==> src/rtl/data_mem_arbiter_if.sv <==
// Request/grant bus between two requesters, the arbiter and data_mem.
// The arbiter takes the slave view; requesters and data_mem take the master view.
interface data_mem_arbiter_if #(
  parameter int width = 32
);
  logic             m0_req;
  logic             m0_we;
  logic             m0_lock;
  logic [width-1:0] m0_addr;
  logic [width-1:0] m0_wdata;
  logic             m0_gnt;
  logic             m0_rvalid;
  logic [width-1:0] m0_rdata;

  logic             m1_req;
  logic             m1_we;
  logic             m1_lock;
  logic [width-1:0] m1_addr;
  logic [width-1:0] m1_wdata;
  logic             m1_gnt;
  logic             m1_rvalid;
  logic [width-1:0] m1_rdata;

  logic [width-1:0] mem_A;
  logic [width-1:0] mem_WD;
  logic             mem_WE;
  logic [width-1:0] mem_RD;

  modport slave (
    input  m0_req, m0_we, m0_lock, m0_addr, m0_wdata,
    output m0_gnt, m0_rvalid, m0_rdata,
    input  m1_req, m1_we, m1_lock, m1_addr, m1_wdata,
    output m1_gnt, m1_rvalid, m1_rdata,
    output mem_A, mem_WD, mem_WE,
    input  mem_RD
  );

  modport master (
    output m0_req, m0_we, m0_lock, m0_addr, m0_wdata,
    input  m0_gnt, m0_rvalid, m0_rdata,
    output m1_req, m1_we, m1_lock, m1_addr, m1_wdata,
    input  m1_gnt, m1_rvalid, m1_rdata,
    input  mem_A, mem_WD, mem_WE,
    output mem_RD
  );
endinterface

==> src/rtl/data_mem_arbiter.sv <==
// Two-master round-robin arbiter with locked bursts for single-port data_mem; 1-cycle read return.
// Optional burst-length cap on locked ownership: define DMEM_ARB_LOCK_LIMIT_EN.
module data_mem_arbiter #(
  parameter int width    = 32,
  parameter int depth    = 256,
  parameter int LOCK_MAX = 8
) (
  input  logic               clk,
  input  logic               rst,
  data_mem_arbiter_if.slave  bus
);

  typedef enum logic [1:0] {IDLE, OWN0, OWN1} state_t;

  state_t           state_q, state_d;
  logic             last_q, last_d;
  logic             gnt0, gnt1;
  logic             limit_hit;
  logic             rvalid0_q, rvalid1_q;
  logic [width-1:0] rdata0_q, rdata1_q;

`ifdef DMEM_ARB_LOCK_LIMIT_EN
  logic [3:0] cnt_q, cnt_d;

  // Owner is on its last allowed transfer and the other master is waiting.
  always_comb begin
    limit_hit = 1'b0;
    if (state_q != IDLE && (32'(cnt_q) + 32'd1) >= 32'(LOCK_MAX))
      limit_hit = (state_q == OWN0) ? bus.m1_req : bus.m0_req;
  end

  always_comb begin
    cnt_d = 4'd0;
    if (state_q == IDLE) begin
      if ((gnt0 && bus.m0_lock) || (gnt1 && bus.m1_lock))
        cnt_d = 4'd1;
    end else if (gnt0 || gnt1) begin
      cnt_d = (cnt_q == 4'hF) ? cnt_q : cnt_q + 4'd1;
    end else begin
      cnt_d = cnt_q;
    end
  end

  always_ff @(posedge clk) begin
    if (rst) cnt_q <= 4'd0;
    else     cnt_q <= cnt_d;
  end
`else
  assign limit_hit = 1'b0;
`endif

  always_comb begin
    state_d = state_q;
    last_d  = last_q;
    gnt0    = 1'b0;
    gnt1    = 1'b0;
    if (!rst) begin
      unique case (state_q)
        IDLE: begin
          if (bus.m0_req && (!bus.m1_req || last_q)) gnt0 = 1'b1;
          else if (bus.m1_req)                        gnt1 = 1'b1;
        end
        OWN0:    gnt0 = bus.m0_req;
        OWN1:    gnt1 = bus.m1_req;
        default: ;
      endcase
    end
    // No transfer (idle, or owner dropped req) always lands in IDLE.
    if (gnt0) begin
      last_d  = 1'b0;
      state_d = (bus.m0_lock && !limit_hit) ? OWN0 : IDLE;
    end else if (gnt1) begin
      last_d  = 1'b1;
      state_d = (bus.m1_lock && !limit_hit) ? OWN1 : IDLE;
    end else begin
      state_d = IDLE;
    end
  end

  always_ff @(posedge clk) begin
    if (rst) begin
      state_q   <= IDLE;
      last_q    <= 1'b1;
      rvalid0_q <= 1'b0;
      rvalid1_q <= 1'b0;
      rdata0_q  <= '0;
      rdata1_q  <= '0;
    end else begin
      state_q   <= state_d;
      last_q    <= last_d;
      rvalid0_q <= gnt0 && !bus.m0_we;
      rvalid1_q <= gnt1 && !bus.m1_we;
      if (gnt0 && !bus.m0_we) rdata0_q <= bus.mem_RD;
      if (gnt1 && !bus.m1_we) rdata1_q <= bus.mem_RD;
    end
  end

  assign bus.m0_gnt    = gnt0;
  assign bus.m1_gnt    = gnt1;
  assign bus.m0_rvalid = rvalid0_q;
  assign bus.m1_rvalid = rvalid1_q;
  assign bus.m0_rdata  = rdata0_q;
  assign bus.m1_rdata  = rdata1_q;

  assign bus.mem_A  = gnt0 ? bus.m0_addr  : (gnt1 ? bus.m1_addr  : '0);
  assign bus.mem_WD = gnt0 ? bus.m0_wdata : (gnt1 ? bus.m1_wdata : '0);
  assign bus.mem_WE = (gnt0 && bus.m0_we) || (gnt1 && bus.m1_we);

endmodule

==> src/flat_wrapper.sv <==
// flat-port wrapper written by rule: the top's interface ports become plain ports
module data_mem_arbiter_flat 
#(
  parameter int width    = 32,
  parameter int depth    = 256,
  parameter int LOCK_MAX = 8
)
  (clk, rst, bus_m0_req, bus_m0_we, bus_m0_lock, bus_m0_addr, bus_m0_wdata, bus_m0_gnt, bus_m0_rvalid, bus_m0_rdata, bus_m1_req, bus_m1_we, bus_m1_lock, bus_m1_addr, bus_m1_wdata, bus_m1_gnt, bus_m1_rvalid, bus_m1_rdata, bus_mem_A, bus_mem_WD, bus_mem_WE, bus_mem_RD);
  data_mem_arbiter_if #(.width(width)) bus_i ();
  input  logic clk;
  input  logic rst;
  input wire logic [$bits(bus_i.m0_req)-1:0] bus_m0_req;
  input wire logic [$bits(bus_i.m0_we)-1:0] bus_m0_we;
  input wire logic [$bits(bus_i.m0_lock)-1:0] bus_m0_lock;
  input wire logic [$bits(bus_i.m0_addr)-1:0] bus_m0_addr;
  input wire logic [$bits(bus_i.m0_wdata)-1:0] bus_m0_wdata;
  output wire logic [$bits(bus_i.m0_gnt)-1:0] bus_m0_gnt;
  output wire logic [$bits(bus_i.m0_rvalid)-1:0] bus_m0_rvalid;
  output wire logic [$bits(bus_i.m0_rdata)-1:0] bus_m0_rdata;
  input wire logic [$bits(bus_i.m1_req)-1:0] bus_m1_req;
  input wire logic [$bits(bus_i.m1_we)-1:0] bus_m1_we;
  input wire logic [$bits(bus_i.m1_lock)-1:0] bus_m1_lock;
  input wire logic [$bits(bus_i.m1_addr)-1:0] bus_m1_addr;
  input wire logic [$bits(bus_i.m1_wdata)-1:0] bus_m1_wdata;
  output wire logic [$bits(bus_i.m1_gnt)-1:0] bus_m1_gnt;
  output wire logic [$bits(bus_i.m1_rvalid)-1:0] bus_m1_rvalid;
  output wire logic [$bits(bus_i.m1_rdata)-1:0] bus_m1_rdata;
  output wire logic [$bits(bus_i.mem_A)-1:0] bus_mem_A;
  output wire logic [$bits(bus_i.mem_WD)-1:0] bus_mem_WD;
  output wire logic [$bits(bus_i.mem_WE)-1:0] bus_mem_WE;
  input wire logic [$bits(bus_i.mem_RD)-1:0] bus_mem_RD;
  assign bus_i.m0_req = bus_m0_req;
  assign bus_i.m0_we = bus_m0_we;
  assign bus_i.m0_lock = bus_m0_lock;
  assign bus_i.m0_addr = bus_m0_addr;
  assign bus_i.m0_wdata = bus_m0_wdata;
  assign bus_m0_gnt = bus_i.m0_gnt;
  assign bus_m0_rvalid = bus_i.m0_rvalid;
  assign bus_m0_rdata = bus_i.m0_rdata;
  assign bus_i.m1_req = bus_m1_req;
  assign bus_i.m1_we = bus_m1_we;
  assign bus_i.m1_lock = bus_m1_lock;
  assign bus_i.m1_addr = bus_m1_addr;
  assign bus_i.m1_wdata = bus_m1_wdata;
  assign bus_m1_gnt = bus_i.m1_gnt;
  assign bus_m1_rvalid = bus_i.m1_rvalid;
  assign bus_m1_rdata = bus_i.m1_rdata;
  assign bus_mem_A = bus_i.mem_A;
  assign bus_mem_WD = bus_i.mem_WD;
  assign bus_mem_WE = bus_i.mem_WE;
  assign bus_i.mem_RD = bus_mem_RD;
  data_mem_arbiter #(.width(width), .depth(depth), .LOCK_MAX(LOCK_MAX)) u_core (.clk(clk), .rst(rst), .bus(bus_i));
endmodule
==> config.mk <==
export PLATFORM = asap7
export DESIGN_NAME = data_mem_arbiter_flat
export DESIGN_NICKNAME = d
export VERILOG_FILES = /design/src/rtl/data_mem_arbiter_if.sv /design/src/rtl/data_mem_arbiter.sv /design/src/flat_wrapper.sv
export SDC_FILE = /design/constraint.sdc
export NUM_CORES = 1
export LEC_CHECK = 0
export BUFFER_PORTS_ARGS = -buffer_cell BUFx2_ASAP7_75t_R
export CAP_MARGIN = 25
export CORE_UTILIZATION = 37
export CORNER = TC
export CTS_CLUSTER_SIZE = 24
export DETAILED_ROUTE_END_ITERATION = 8
export MAX_ROUTING_LAYER = M5
export PLACE_DENSITY = 0.71
export SLEW_MARGIN = 15
export SYNTH_ARGS = -nofsm -noshare
export SYNTH_HDL_FRONTEND = slang
export SYNTH_SLANG_ARGS = --single-unit
==> constraint.sdc <==
# times in ps, capacitances in fF
create_clock -name clk -period 265 [get_ports clk]
set_input_delay 0 -clock clk [delete_from_list [all_inputs] [get_ports clk]]
set_output_delay 0 -clock clk [all_outputs]
set_load 1 [all_outputs]
==> impl_results.md <==
- Critical Path Most Common Cell: BUFx3
- Seq pwr share: 42.7%
- Failing checks: negative setup slack
- Comb power frac: 32.8%
- Share of cells above drive strength 1: 75.88%
- P&R area growth vs syn: 52.80%
- Vias in the first global route: 5,842
- Nets: 928
- Sequential share of the synthesized area: 34.21%
- Simple-Gate Fraction of Synth Area: 12.15%
- Power density cells: 8649 nW/um^2
- Port Buf Inserts: 300
- Worst hold path type: in -> reg
- Pin count of the biggest net entering global routing: 45
- # IOs: 301
- Post-route minimum period: 295.1 ps
- # diodes: 0
- Slowest cell on the critical path: DFFHQNx1
- Clock Skews: 4.246 ps
- Worst slew margin: 64.09%
- P_int: 0.5623 mW
- Starting Density: 37.80%
- Worst Tran Pin Value: 114.9 ps
- Top-count cell post-synth: DFFHQNx1
- Total Neg Setup Slack: -1719 ps
- Post-Route WL: 2073 um
- Pre-CTS setup slack: 17.29 ps
- DR WL M3: 991 um
- Routed Antenna Nets: 0
- Mapped cell area: 58.82 sq um
- Max_cap viols: 0
- Clock share of power: 24.5%
- Yosys top cell by area: DFFHQNx1
- CP Data Required Time: 265 ps
- Max incr delay on CP: 60 ps
- WL M2: 630 um
- Worst Setup Path Type: reg -> out
- Final WS setup: -30.07 ps
- Num CTS Buffers: 9
- Core footprint: 155.6 sq um
- Number of DRC markers in iteration 0: 141
- Mapped Cells: 425
- Pins over their slew limit: 0
- GPL Wtd Cong: 0.7128
- Avg Inst Size Synth: 0.1384 sq um
- Critical path arrival: 295 ps
- Unique cell type count in the Yosys netlist: 20
- Via count: 5,841
- Routed WL per cell: 2.425 um
- Critical Path Start Type: register
- Synth async-reset ratio: 0%
- NetSw: 0.2149 mW
- # DRC: 0
- Pre-antenna DRT Iters: 4
- Period utilisation layout: 111.3%
- Fmax: 3389 MHz
- CTS tree: done
- RSZ-0062 raised after global routing: true
- Switch share: 27.65%
- Final hold vios: 0
- Leak pwr: 89.40 nW
- Worst-path clk slew: 22 ps
- Routed vias/inst: 6.832
- Die Height: 14.61 um
- Worst R2R Setup Slack: -3 ps
- Maximum VDD drop: 2.400 mV
- Largest family of logic cells by synthesized area: compound AO/OA/AOI/OAI gates
- Post-synthesis xor/xnor area fraction: 0%
- Sink Count: 69
- Mapped Nets: 593
- Adder-cell share of the synthesized area: 0%
- HPWL after detailed placement: 1589 um
- Cell Rows: 46
- Top post-synthesis cells by count: DFFHQNx1 (69), OA211x2 (68), INVx1 (67), AO22x2 (38), BUFx2 (38)
- Seq cells post-synth: 69
- Critical Path End Type: output pin
- CP max FO: 8
- Clock buffer depth: 2
- M4 Wirelength: 278 um
- Synth top area cells: DFFHQNx1 (34%), OA211x2 (13%), AO211x2 (13%)
- Die Width: 14.61 um
- Clock latency at the later pin of the worst-skew pair: 62 ps
- Synth warn: 1
- Status: finished, violations left
- Post-Place Cells: 784
- Final setup viols: 85
- Post-synthesis compound-gate area fraction: 41.62%
- Overall Global Routing Usage: 15.01%
- First-pass GRT wire length: 3043 um
- Grt total ovfl: 0
- Die ar.: 213.4 sq um
- Pwr Total: 0.7773 mW
- CTS H-tree depth: 3
- Non-Filler Instances: 855
- Synth Flop Type: DFFHQNx1
- Clock root buffer: BUFx4
- Worst path cell trace: BUFx3 -> NAND2x2 -> OA211x2 -> BUFx6f -> BUFx12f -> AO22x2 -> BUFx3
- Top cell type's share of synthesized area: 34.21%
## state kept, by name, indices dropped and copies added, names as in the netlist
| register | flops |
|---|---|
| u_core.bus.m1_rdata | 32 |
| u_core.bus.m0_rvalid | 1 |
| u_core.state_q | 2 |
| u_core.last_q | 1 |
| u_core.bus.m0_rdata | 32 |
| u_core.bus.m1_rvalid | 1 |
## cell families after synthesis
family | after synthesis
compound gates | 165
simple gates | 75
buf+inv | 116
flops | 69
## routing by layer
layer,GRT usage [%],up-vias,part of all wire (%)
M1,-,2226,-
M2,19.80,2909,30
M3,23.68,536,48
M4,6.824,170,13
M5,6.294,0,8.3
M6,-,0,0
M7,-,-,0
## power groups by stage
stage | sequential (mW) | combinational, mW | clock, mW
finish | 0.332 | 0.255 | 0.191
global route | 0.332 | 0.264 | 0.203
CTS | 0.332 | 0.250 | 0.193
detailed placement | 0.345 | 0.212 | 0
global placement | 0.345 | 0.210 | 0
floorplan | 0.344 | 0.120 | 0
## stage by stage
| stage | instance area (sq um) | utilization, % | hold slack (ps) |
|---|---|---|---|
| 5_1_grt | 89.87 | 57.76 | 1.522 |
| 4_1_cts | 89.14 | 57.29 | 3.196 |
| 3_5_place_dp | 80.71 | 51.87 | 24.49 |
| 2_1_floorplan | 58.82 | - | 7.021 |
| 3_3_place_gp | 80.71 | 51.87 | 24.48 |
| 6_report | 89.87 | 57.76 | 5.212 |
## layout make-up
class,instances,area [sq um]
clock buffers,13,1.341
well taps,92,2.683
fillers,746,65.73
multi-input cells,240,31.87
inverters,68,2.989
clock inverters,1,0.07290
flip-flops and latches,69,20.12
repair buffers,372,30.79
## path summary, 6_finish.rpt
check	start	end	cells after the start
setup / recovery	u_core.state_q[0]$_SDFF_PP0_	bus_mem_A[6]	7
setup reg to reg	u_core.state_q[0]$_SDFF_PP0_	u_core.bus.m0_rdata[9]$_SDFFE_PP0P_	6
hold / removal	bus_mem_RD[6]	u_core.bus.m0_rdata[6]$_SDFFE_PP0P_	4
hold reg to reg	u_core.bus.m0_rdata[16]$_SDFFE_PP0P_	u_core.bus.m0_rdata[16]$_SDFFE_PP0P_	2
## cell usage in the layout (no fill, tap or decap)
cell / instances
OA211x2: 68
BUFx10: 1
NAND2x2: 1
AO22x1: 10
OR2x2: 32
OR4x1: 32
BUFx4: 9
AND2x2: 3
DFFHQNx1: 69
BUFx12f: 7
BUFx4f: 4
NAND2x1: 1
AO211x2: 32
INVx1: 67
INVx2: 1
BUFx2: 283
BUFx16f: 2
AND3x1: 2
BUFx6f: 9
INVx3: 1
AND2x4: 1
AO22x2: 55
BUFx3: 70
NOR2x1: 3
## worst max-delay path: cells and delay by family (launching register included)
kind                   cells  cell delay (ps)
AOI/OAI and AO/OA          2               64
buffers and inverters      4               95
DFF                        1               60
and+or+nand+nor            1                9
## repair_timing
action,4_1_cts,5_1_grt
gates resized for setup,91,17
setup endpoints to repair,66,99
setup buffers,7,2
pin swaps,30,37
hold buffers,39,0
cloned,9,0
hold endpoints to repair,35,0
Power figures use the tool's default switching activity.
